===== config.mk =====
export PLATFORM = asap7
export DESIGN_NAME = alu_add_seq
export DESIGN_NICKNAME = d
export VERILOG_FILES = /design/src/rtl/alu_add_seq.sv
export SDC_FILE = /design/constraint.sdc
export NUM_CORES = 1
export LEC_CHECK = 0
export ABC_AREA = 1
export BUFFER_PORTS_ARGS = -buffer_cell BUFx2_ASAP7_75t_R
export CORE_MARGIN = 0.5
export CORE_UTILIZATION = 55
export CORNER = TC
export DETAILED_ROUTE_END_ITERATION = 8
export PLACE_DENSITY = 0.81
export SYNTH_ARGS = -nofsm -noshare
export SYNTH_HDL_FRONTEND = slang
export SYNTH_SLANG_ARGS = --single-unit

===== constraint.sdc =====
# times in ps, capacitances in fF
create_clock -name clk -period 510 [get_ports clk]
set_input_delay 25.5 -clock clk [delete_from_list [all_inputs] [get_ports clk]]
set_output_delay 25.5 -clock clk [all_outputs]
set_load 2 [all_outputs]

===== src/rtl/alu_add_seq.sv =====
// Operand sequencer for the 8-bit latched adder: latches A, presents B, captures the result
// and holds it on a valid/ready response port. Optional feature macro: CARRY_CHAIN_EN.
module alu_add_seq #(
    parameter int DATA_W = 8,
    parameter int STAT_W = 16
) (
    input  logic              clk,
    input  logic              rst,
    input  logic              req_valid,
    output logic              req_ready,
    input  logic [DATA_W-1:0] req_a,
    input  logic [DATA_W-1:0] req_b,
    input  logic              req_cin,
    input  logic              req_chain,
    output logic              rsp_valid,
    input  logic              rsp_ready,
    output logic [DATA_W-1:0] rsp_sum,
    output logic              rsp_cout,
    output logic [DATA_W-1:0] alu_in_data,
    output logic              alu_cin,
    output logic              alu_lock_in_data,
    output logic              alu_lock_out_data,
    input  logic [DATA_W-1:0] alu_out_data,
    input  logic              alu_cout,
    output logic              busy,
    output logic [STAT_W-1:0] op_count
);

    localparam logic [2:0] ST_IDLE   = 3'd0;
    localparam logic [2:0] ST_LOAD_A = 3'd1;
    localparam logic [2:0] ST_ADD    = 3'd2;
    localparam logic [2:0] ST_CAPT   = 3'd3;
    localparam logic [2:0] ST_RESP   = 3'd4;

    localparam logic [STAT_W-1:0] CNT_MAX = {STAT_W{1'b1}};
    localparam logic [STAT_W-1:0] CNT_ONE = {{(STAT_W-1){1'b0}}, 1'b1};
    localparam logic [DATA_W-1:0] DATA_ZERO = {DATA_W{1'b0}};

    logic [2:0]        state_r;
    logic [2:0]        state_nxt_s;
    logic [DATA_W-1:0] op_a_r;
    logic [DATA_W-1:0] op_b_r;
    logic              op_cin_r;
    logic [DATA_W-1:0] op_a_nxt_s;
    logic [DATA_W-1:0] op_b_nxt_s;
    logic              op_cin_nxt_s;
    logic              cin_sel_s;
    logic              accept_s;
    logic              rsp_hs_s;

    logic              req_ready_r;
    logic              busy_r;
    logic              rsp_valid_r;
    logic [DATA_W-1:0] rsp_sum_r;
    logic              rsp_cout_r;
    logic [STAT_W-1:0] op_count_r;

    logic [DATA_W-1:0] alu_in_data_r;
    logic              alu_cin_r;
    logic              alu_lock_in_r;
    logic              alu_lock_out_r;
    logic [DATA_W-1:0] alu_in_data_nxt_s;
    logic              alu_cin_nxt_s;
    logic              alu_lock_in_nxt_s;
    logic              alu_lock_out_nxt_s;

    assign accept_s = req_valid & req_ready_r;
    assign rsp_hs_s = rsp_valid_r & rsp_ready;

`ifdef CARRY_CHAIN_EN
    logic carry_r;

    assign cin_sel_s = req_chain ? carry_r : req_cin;

    // Carry of the last consumed response, feeding chained multi-byte adds
    always_ff @(posedge clk) begin
        if (rst) begin
            carry_r <= 1'b0;
        end else if (rsp_hs_s) begin
            carry_r <= rsp_cout_r;
        end else begin
            carry_r <= carry_r;
        end
    end
`else
    logic unused_chain_s;

    assign unused_chain_s = req_chain;
    assign cin_sel_s      = req_cin;
`endif

    // Next-state decode of the five-step add sequence
    always_comb begin
        state_nxt_s = state_r;
        case (state_r)
            ST_IDLE: begin
                if (accept_s) begin
                    state_nxt_s = ST_LOAD_A;
                end else begin
                    state_nxt_s = ST_IDLE;
                end
            end
            ST_LOAD_A: state_nxt_s = ST_ADD;
            ST_ADD:    state_nxt_s = ST_CAPT;
            ST_CAPT:   state_nxt_s = ST_RESP;
            ST_RESP: begin
                if (rsp_ready) begin
                    state_nxt_s = ST_IDLE;
                end else begin
                    state_nxt_s = ST_RESP;
                end
            end
            default:   state_nxt_s = ST_IDLE;
        endcase
    end

    // Operand capture values; only an accepted request replaces them
    always_comb begin
        op_a_nxt_s   = op_a_r;
        op_b_nxt_s   = op_b_r;
        op_cin_nxt_s = op_cin_r;
        if (accept_s) begin
            op_a_nxt_s   = req_a;
            op_b_nxt_s   = req_b;
            op_cin_nxt_s = cin_sel_s;
        end else begin
            op_a_nxt_s   = op_a_r;
            op_b_nxt_s   = op_b_r;
            op_cin_nxt_s = op_cin_r;
        end
    end

    // Adder controls decoded from the next state so the registered outputs line up with it
    always_comb begin
        alu_in_data_nxt_s  = DATA_ZERO;
        alu_cin_nxt_s      = 1'b0;
        alu_lock_in_nxt_s  = 1'b0;
        alu_lock_out_nxt_s = 1'b0;
        case (state_nxt_s)
            ST_LOAD_A: begin
                alu_in_data_nxt_s = op_a_nxt_s;
                alu_lock_in_nxt_s = 1'b1;
            end
            ST_ADD: begin
                alu_in_data_nxt_s  = op_b_nxt_s;
                alu_cin_nxt_s      = op_cin_nxt_s;
                alu_lock_out_nxt_s = 1'b1;
            end
            default: begin
                alu_in_data_nxt_s  = DATA_ZERO;
                alu_cin_nxt_s      = 1'b0;
                alu_lock_in_nxt_s  = 1'b0;
                alu_lock_out_nxt_s = 1'b0;
            end
        endcase
    end

    // State, operand registers and the handshake/status flags derived from state
    always_ff @(posedge clk) begin
        if (rst) begin
            state_r     <= ST_IDLE;
            op_a_r      <= DATA_ZERO;
            op_b_r      <= DATA_ZERO;
            op_cin_r    <= 1'b0;
            req_ready_r <= 1'b1;
            busy_r      <= 1'b0;
        end else begin
            state_r     <= state_nxt_s;
            op_a_r      <= op_a_nxt_s;
            op_b_r      <= op_b_nxt_s;
            op_cin_r    <= op_cin_nxt_s;
            req_ready_r <= (state_nxt_s == ST_IDLE);
            busy_r      <= (state_nxt_s != ST_IDLE);
        end
    end

    // Registered adder data and one-cycle lock pulses
    always_ff @(posedge clk) begin
        if (rst) begin
            alu_in_data_r  <= DATA_ZERO;
            alu_cin_r      <= 1'b0;
            alu_lock_in_r  <= 1'b0;
            alu_lock_out_r <= 1'b0;
        end else begin
            alu_in_data_r  <= alu_in_data_nxt_s;
            alu_cin_r      <= alu_cin_nxt_s;
            alu_lock_in_r  <= alu_lock_in_nxt_s;
            alu_lock_out_r <= alu_lock_out_nxt_s;
        end
    end

    // Result capture one cycle after the result lock, held until consumed
    always_ff @(posedge clk) begin
        if (rst) begin
            rsp_valid_r <= 1'b0;
            rsp_sum_r   <= DATA_ZERO;
            rsp_cout_r  <= 1'b0;
        end else begin
            rsp_valid_r <= (state_nxt_s == ST_RESP);
            if (state_r == ST_CAPT) begin
                rsp_sum_r  <= alu_out_data;
                rsp_cout_r <= alu_cout;
            end else begin
                rsp_sum_r  <= rsp_sum_r;
                rsp_cout_r <= rsp_cout_r;
            end
        end
    end

    // Saturating count of consumed responses
    always_ff @(posedge clk) begin
        if (rst) begin
            op_count_r <= {STAT_W{1'b0}};
        end else if (rsp_hs_s && (op_count_r != CNT_MAX)) begin
            op_count_r <= op_count_r + CNT_ONE;
        end else begin
            op_count_r <= op_count_r;
        end
    end

    assign req_ready         = req_ready_r;
    assign busy              = busy_r;
    assign rsp_valid         = rsp_valid_r;
    assign rsp_sum           = rsp_sum_r;
    assign rsp_cout          = rsp_cout_r;
    assign op_count          = op_count_r;
    assign alu_in_data       = alu_in_data_r;
    assign alu_cin           = alu_cin_r;
    assign alu_lock_in_data  = alu_lock_in_r;
    assign alu_lock_out_data = alu_lock_out_r;

endmodule


==> impl_metrics.csv, run 1 <==
group,metric,value,unit
run_status,status,"completed",
drt,drt_iter0_drc,37,
cts,insertion_delay,61,ps
drt,wl,700,um
drt,drcViolationCount,0,
power_and_ir_drop,internal_power,0.2467,mW
worst_setup_path,crit_top_cell,"NOR2x1",
power_and_ir_drop,combPwrFrac,18.6,%
min_path,hold_path.class,"input port to flip-flop",
power_and_ir_drop,p_clk_share,36.3,%
timing,hold_viol_final,0,
worst_setup_path,reg2reg_depth,9,
layout,design_area,51.37,um^2
die,core,71.41,um^2
run,drv.max_cap_violation_count,0,
power_and_ir_drop,power.share.sequential,45.1,%
worst_setup_path,cp_max_fo,9,
grt,grt_pass1_wl,1165,um
worst_setup_path,cp.required,556,ps
min_path,hold_path_startpoint,"req_b[4]",
timing,rsz0062_at_grt,"false",
power_and_ir_drop,p_sw_share,26.54,%
worst_setup_path,crit_path_start_kind,"flip-flop",
yosys,synth_compound_area_share,19.34,%
timing,worst_hold_slack,4.750,ps
grt,grt_pass1_vias,2778,
die,die_h,9.603,um
cts,cts.sinks,58,
cts,cts_setup_buffers,0,
cts,cts_buffers,9,
timing,tns,0,ps
grt,grt_overflow_total,0,
drt,ant_nets,0,
yosys,synth_comb_area_leader,"simple AND/OR/NAND/NOR gates",
yosys,ys.flop_type,"DFFHQNx1",
power_and_ir_drop,p_sw,0.08915,mW
yosys,synth_cells,332,
yosys,synth_top_area_share,41.55,%
layout,diodes,0,
grt,grt_util_all_layers,10.28,%
power_and_ir_drop,total_power,0.3359,mW
worst_setup_path,crit_start,"op_count[12]",
worst_setup_path,cp.buffers_inverters,3,
worst_setup_path,rr_endpoint,"op_count[4]",
worst_setup_path,path_class,"flip-flop to flip-flop",
layout,layout.nets,469,
yosys,synthArstFlopShare,0,%
timing,setup_viol,0,
worst_setup_path,r2r_setup_slack,189,ps
die,fp-row-count,31,
die,pin_count,70,
die,dieWidth,9.603,um
yosys,syn_area_per_cell,0.1226,um^2
placement,place_area,46.67,um^2
cts,cts-root-buf,"BUFx2",
timing,max_slew.worst_pin.slew,153.6,ps
timing,relSlewSlack,51.99,%
yosys,synthAdderAreaFrac,0,%
yosys,synth-simple-area-share,30.48,%
cts,clk_pin_slew_worst_paths,31,ps
yosys,yosysMostFrequentCell,"DFFHQNx1",
yosys,synthTopCellsByCount,"58 x DFFHQNx1, 49 x NOR2x1, 48 x INVx1",
worst_setup_path,critPathArrivalTime,367,ps
timing,fmax,3.112,GHz
drt,drt-vias-per-instance,5.830,
placement,dp_hpwl,497.7,um
drt,dr_total_vias,2944,
timing,fin_skew,5.158,ps
worst_setup_path,crit_family,"simple AND/OR/NAND/NOR gates",
placement,place.gp.congestion,0.5354,
cts,htree_num_levels,3,
yosys,yosysTopAreaCell,"DFFHQNx1",
placement,port-buffer-count,68,
power_and_ir_drop,pwr_density_cell,6539,nW/um^2
cts,cts_buffer_depth,2,
grt,grt_max_degree,36,
die,die_area,92.22,um^2
worst_setup_path,cp_slowest_stage_delay,77,ps
yosys,netlist_area,40.71,um^2
power_and_ir_drop,vdd_drop_max,2.490,mV
yosys,ys_ff_latch,58,
yosys,ys_seq_area_share,41.55,%
worst_setup_path,worst_setup_path_end_kind,"flip-flop",
power_and_ir_drop,total_leakage_power,46.61,nW
timing,fin_crit,321.4,ps
layout,final_layout_size_suffix_gt1_share,40.86,%
drt,wl_per_cell,1.386,um
yosys,synthTopCellsByArea,"DFFHQNx1 42%, NOR2x1 11%, NAND2x1 9.5%",
cts,cts_tree,"done",
layout,fillers,407,
placement,pre_cts_slack,194.3,ps
yosys,synth_xor_area_share,0.3940,%
min_path,min_path_cells,3,
min_path,whs_endpoint,"op_b_r[4]",
timing,slew_viol_final,0,
timing,finalCritPeriodShare,63.01,%
worst_setup_path,slowest_stage,"DFFHQNx1",
yosys,yosysUniqueCellTypes,25,
yosys,syn-num-nets,363,
die,start_util,57.00,%
worst_setup_path,path_cells,"NOR2x1 -> NAND2x1 -> NOR2x1 -> AOI21x1 -> BUFx3 -> INVx3 -> NOR2x1 -> INVx1 -> AOI21x1",
worst_setup_path,reg2reg_from,"op_count[12]",
drt,dr.pass1.iters,2,
layout,syn2layout_area_growth,26.18,%
yosys,ys_warn_count,1,
timing,worst_slack,188.6,ps
[power groups by stage]
stage               Sequential (mW)  Clock [mW]  Combinational, mW
floorplan                     0.157           0             0.0489
global placement              0.157           0             0.0573
detailed placement            0.158           0             0.0579
CTS                           0.151       0.123             0.0616
global route                  0.152       0.128             0.0658
finish                        0.151       0.122             0.0625
[registers in the layout (all words and copies together) (netlist names), 3 cells and up]
name / cells
alu_in_data: 8
op_b_r: 8
op_a_r: 8
state_r: 3
op_count: 16
rsp_sum: 8
[repair_timing]
action	CTS	global route
hold buffers	27	9
endpoints found under the hold margin	23	10
endpoints found under the setup margin	0	0
gates resized for setup	0	0
[layer usage]
metal	global-route usage [%]	routed length, um	vias to the layer above
M1	-	-	1234
M2	23.16	273	1506
M3	19.73	338	165
M4	2.882	60	39
M5	4.660	27	0
M6	0	0	0
M7	0	0	-
[worst max-delay path by stage]
stage / endpoint / slack (ps) / cells after the start
floorplan: op_count[4] / 254 / 8
global placement: alu_in_data[0] / 198 / 7
detailed placement: op_count[4] / 194 / 9
CTS: op_count[4] / 191 / 9
global route: op_count[4] / 174 / 9
finish: op_count[4] / 189 / 9
[worst min-delay path: cells and delay by family]
kind                   cells  cell delay [ps]
AO/OA/AOI/OAI              1               23
AND/OR/NAND/NOR            1               20
buffers and inverters      1               15
[cells by family after synthesis]
group                     count (synthesis)
DFF                                      58
buffers and inverters                    63
xor gates and xnor gates                  1
AOI/OAI and AO/OA                        75
and+or+nand+nor                         135
[metrics by stage]
step / util [%] / instances
2_1_floorplan: - / 332
3_3_place_gp: 65.35 / 453
3_5_place_dp: 65.35 / 453
4_1_cts: 71.01 / 496
5_1_grt: 71.93 / 505
6_report: 71.93 / 505
[placed cells by master, fill, tap and decap left out, drive strengths merged, types with 9 or more instances in the layout]
cell type / netlist / routed
AND2: 27 / 27
BUF: 11 / 121
INV: 52 / 53
OAI21: 9 / 9
AO21: 20 / 20
AOI21: 25 / 25
NOR2: 52 / 52
NAND2: 45 / 45
OA21: 21 / 21
DFFHQN: 58 / 58
[layout make-up]
| class | instances | area [um^2] | area share (%) |
|---|---|---|---|
| clock inverter | 1 | 0.07290 | 0.1419 |
| tap | 62 | 1.808 | 3.520 |
| sequential | 58 | 16.91 | 32.93 |
| inverter | 52 | 2.377 | 4.627 |
| multi-input combinational | 211 | 20.44 | 39.80 |
| timing repair buffer | 106 | 7.757 | 15.10 |
| clock buffer | 15 | 1.997 | 3.889 |
Note: power is estimated with default switching activity, not from simulation.
==> run 2, diff against run 1 <==
CORE_UTILIZATION = 50   (was 55)
PLACE_DENSITY = 0.78   (was 0.81)
clock period = 285 ps   (was 510 ps; I/O delays follow)
==> run 2 against run 1 <==
  * Clock skew up 0.70 ps
  * Combinational power up 89%
  * Critical path depth down 1
  * Power up 88%
  * Clock-buffer cell count up 1
  * Non-clock buffer count up 24
  * Routed wire length down 0.57%
  * Largest power group unchanged
  * Highest routed layer unchanged
==> impl_metrics.csv, run 2 (synthesis gave the netlist of run 1 again) <==
group,metric,value,unit
placement,dpl.cell_count,472,
die,die_area,100.5,um^2
grt,grt_pass1_vias,2978,
layout,final_cell_mix,"123 x BUFx2, 58 x DFFHQNx1, 49 x NOR2x1, 48 x INVx1, 44 x NAND2x1",
die,fp-row-count,33,
die,start_util,50.97,%
layout,fin_util,67.40,%
cts,cts_buffer_depth,2,
layout,diodes,0,
die,dieWidth,10.02,um
worst_setup_path,crit_start,"op_count[13]",
placement,place.gp.congestion,0.5287,
worst_setup_path,cp_max_fo,6,
cts,insertion_delay,63,ps
power_and_ir_drop,vdd_drop_max,3.550,mV
cts,htree_num_levels,3,
grt,grt_pass1_wl,1189,um
grt,grt_max_degree,23,
drt,wl,696,um
worst_setup_path,critPathArrivalTime,310,ps
worst_setup_path,cp.required,333,ps
cts,cts_setup_buffers,0,
min_path,hold_path.class,"input port to flip-flop",
placement,port-buffer-count,68,
cts,clk_pin_slew_worst_paths,33,ps
layout,instances_no_fill,533,
timing,fin_crit,261.7,ps
drt,wl_per_cell,1.306,um
drt,drt-vias-per-instance,5.642,
timing,slew_viol_final,0,
layout,largest_register_ffs,16,
layout,layout_commonest_cell,"BUFx2",
worst_setup_path,reg2reg_from,"op_count[13]",
die,core,79.87,um^2
drt,dr_total_vias,3007,
grt,grt_util_all_layers,9.302,%
power_and_ir_drop,total_leakage_power,50.73,nW
die,pin_count,70,
timing,tns,0,ps
power_and_ir_drop,pwr_density_cell,11750,nW/um^2
drt,drt_iter0_drc,38,
timing,hold_viol_final,0,
timing,finalCritPeriodShare,91.83,%
timing,worst_hold_slack,6.378,ps
layout,final_layout_size_suffix_gt1_share,43.90,%
timing,worst_slack,23.28,ps
worst_setup_path,path_class,"flip-flop to flip-flop",
placement,pre_cts_slack,23.08,ps
timing,fin_skew,5.861,ps
run,drv.max_cap_violation_count,0,
timing,setup_viol,0,
cts,cts.sinks,58,
min_path,hold_path_startpoint,"alu_out_data[0]",
cts,holdBufCountCts,39,
layout,fillers,446,
die,die_h,10.02,um
placement,dp_hpwl,500.5,um
grt,grt_overflow_total,0,
timing,max_slew.worst_pin.slew,79.48,ps
drt,drcViolationCount,0,
cts,cts_tree,"done",
cts,cts-root-buf,"BUFx2",
layout,layout.nets,493,
worst_setup_path,worst_setup_path_end_kind,"flip-flop",
timing,rsz0062_at_grt,"false",
cts,cts_buffers,9,
run_status,status,"completed",
cts,post_cts_resized,0,
drt,ant_nets,0,
timing,fmax,3.821,GHz
drt,dr.pass1.iters,2,
worst_setup_path,crit_path_start_kind,"flip-flop",
timing,relSlewSlack,75.16,%
layout,syn2layout_area_growth,32.24,%
run 2: worst paths after layout:
check | depth (start not counted) | endpoint | slack, ps
max | 8 | op_count[4] | 23
min | 4 | rsp_sum[0] | 6
max reg2reg | 8 | op_count[4] | 23
min reg2reg | 1 | op_count[15] | 59
run 2: metrics by stage:
step / area, um^2 / power (mW)
floorplan: 40.71 / 0.3687
global placement: 48.22 / 0.3892
detailed placement: 48.22 / 0.3900
CTS: 53.39 / 0.6329
global route: 53.83 / 0.6486
finish: 53.83 / 0.6325
run 2: per-layer routing:
metal	wire length, um	up-vias	share of wire (%)	global-route usage, %
M1	-	1282	-	-
M2	278	1556	40	19.44
M3	341	128	49	18.86
M4	51	41	7.3	3.519
M5	24	0	3.4	3.567
M6	0	0	0	0
M7	0	-	0	0
run 2: layout make-up:
cell class                 instances  area (um^2)  share of cell area, %
multi-input combinational        211        20.44                  37.97
sequential                        58        16.91                  31.42
timing repair buffer             130        9.842                  18.28
inverter                          52        2.377                  4.415
clock buffer                      16        2.333                  4.334
tap                               66        1.925                  3.575
run 2: report_power, final:
part           leakage (nW)  internal, mW  switching [mW]
sequential             12.8         0.264         0.00646
clock                  3.17         0.154          0.0889
combinational          34.7        0.0550          0.0633
run 2: critical path: stages (launching register included):
cell	delay, ps
DFFHQNx1	70
NOR2x1	21
NAND2x1	22
NOR2x1	20
AOI21x1	43
INVx3	26
NOR2x1	19
INVx1	12
AOI21x1	12
==> run 3, diff against run 2 <==
CORE_MARGIN = default   (was 0.5)
==> run 3 against run 2 <==
  * Core utilization fell by 1.3 points
  * Largest cell class unchanged
  * Final cell count shrank 1.7%
  * Critical endpoint is now op_count[9]
  * Clock-buffer cell count shrank 1
  * Sequential share of layout area is 0.62 points higher
  * Maximum frequency rose by 2.6%
  * Critical path type unchanged
  * Register-to-register slack improved by 7 ps
  * First-iteration DRC count grew 47%
==> impl_metrics.csv, run 3 (synthesis gave the netlist of run 1 again) <==
group,metric,value,unit
grt,grt_pass1_vias,2955,
timing,fin_skew,5.677,ps
min_path,hold_path_startpoint,"req_b[6]",
layout,ff_latch_area,16.91,um^2
die,core,79.87,um^2
cts,cts-root-buf,"BUFx2",
placement,dpl.cell_count,464,
power_and_ir_drop,vdd_drop_max,3.873,mV
drt,dr_total_vias,2934,
timing,rsz0062_at_grt,"false",
placement,place.gp.congestion,0.5235,
grt,grt_util_all_layers,7.961,%
worst_setup_path,cp_max_fo,7,
grt,m2_usage,15.90,%
layout,final_cell_mix,"122 x BUFx2, 58 x DFFHQNx1, 49 x NOR2x1, 48 x INVx1, 44 x NAND2x1",
grt,grt_pass1_wl,1249,um
drt,wl_per_cell,1.401,um
timing,setup_viol,0,
worst_setup_path,crit_start,"op_count[1]",
drt,dr.pass1.iters,3,
layout,diodes,0,
drt,wl,734,um
drt,wl_m2,285,um
worst_setup_path,reg2reg_from,"op_count[1]",
drt,drcViolationCount,0,
placement,port-buffer-count,68,
power_and_ir_drop,total_power,0.6116,mW
layout,layout_commonest_cell,"BUFx2",
timing,worst_hold_slack,6.050,ps
layout,largest_register_ffs,16,
timing,max_slew.worst_pin.slew,79.24,ps
drt,wl_m3,355,um
cts,htree_num_levels,3,
placement,dp_hpwl,527.2,um
min_path,hold_path.class,"input port to flip-flop",
drt,wl_m4,64,um
power_and_ir_drop,pwr_density_cell,11590,nW/um^2
layout,instances_no_fill,524,
cts,cts_buffers,9,
run_status,status,"completed",
cts,cts.sinks,58,
drt,drt_iter0_drc,56,
timing,fmax,3.919,GHz
cts,cts_tree,"done",
timing,hold_viol_final,0,
grt,grt_overflow_total,0,
layout,syn2layout_area_growth,29.66,%
die,pin_count,70,
die,start_util,50.97,%
timing,finalCritPeriodShare,89.54,%
drt,drt-vias-per-instance,5.599,
timing,tns,0,ps
die,die_area,121.5,um^2
cts,cts_buffer_depth,2,
timing,fin_crit,255.2,ps
worst_setup_path,path_class,"flip-flop to flip-flop",
run,drv.max_cap_violation_count,0,
grt,gr-max-usage-layer,"M3",
grt,grt_use_m4,3.745,%
grt,m3_usage,15.95,%
layout,fillers,458,
drt,ant_nets,0,
layout,final_layout_size_suffix_gt1_share,42.79,%
worst_setup_path,crit_path_start_kind,"flip-flop",
worst_setup_path,critPathArrivalTime,314,ps
cts,clk_pin_slew_worst_paths,32,ps
power_and_ir_drop,total_leakage_power,48.52,nW
grt,grt_max_degree,23,
die,die_h,11.02,um
die,dieWidth,11.02,um
layout,multi_input_comb_area,20.44,um^2
layout,layout.nets,484,
cts,insertion_delay,62,ps
die,fp-row-count,33,
worst_setup_path,worst_setup_path_end_kind,"flip-flop",
timing,relSlewSlack,75.24,%
worst_setup_path,cp.required,344,ps
timing,slew_viol_final,0,
-- run 3: cell count changes in the layout (fill, tap and decap cells not counted) --
cell / before / now
BUFx3: 15 / 8
BUFx10: 3 / 1
BUFx2: 123 / 122
BUFx4f: 1 / 2
BUFx6f: 2 / 1
INVx3: 3 / 4
-- run 3: path summary, 6_finish.rpt --
| kind | end | depth (start not counted) | slack (ps) |
|---|---|---|---|
| setup / recovery | op_count[9] | 8 | 30 |
| hold reg to reg | op_count[15] | 1 | 59 |
| hold / removal | op_b_r[6] | 4 | 6 |
| setup reg to reg | op_count[9] | 8 | 30 |
-- run 3: per-stage QoR --
stage	setup slack [ps]	util, %	instance area (um^2)
after floorplan	29.32	-	40.71
after global placement	33.30	59.42	47.46
after detailed placement	30.35	59.42	47.46
after CTS	27.12	65.63	52.42
after global routing	15.53	66.08	52.78
final	29.82	66.08	52.78
-- run 3: cell type report --
| type | instances | area share, % |
|---|---|---|
| multi-input cells | 211 | 38.73 |
| flip-flops and latches | 58 | 32.04 |
| repair buffers | 121 | 17.07 |
| inverters | 52 | 4.503 |
| clock buffers | 15 | 3.867 |
| well taps | 66 | 3.646 |
| clock inverters | 1 | 0.1381 |
-- run 3: worst max-delay path, stage by stage, from the launching register on --
cell and delay (ps):
DFFHQNx1 71, NOR2x2 24, NAND2x2 26, NOR2x2 26
AOI21x1 26, BUFx3 32, NAND2x1 17, NAND2x1 15
NOR2x1 11
-- run 3: routing by layer --
layer	vias to the layer above	part of all wire, %
M1	1264	-
M5	0	3.8
M7	-	0
M2	1495	39
M3	137	48
M6	0	0
M4	38	8.7
-- run 3: where the power goes --
| part | total (mW) | internal, mW | switching [mW] |
|---|---|---|---|
| clock network | 0.223 | 0.133 | 0.0901 |
| logic | 0.118 | 0.0546 | 0.0631 |
| registers | 0.271 | 0.264 | 0.00648 |
-- run 3: repair_timing --
item                       in CTS  in global routing
hold buffers                   39                  5
resized for setup               0                  0
hold endpoints to repair       46                  7
setup endpoints to repair       0                  0
setup buffers                   0                  0
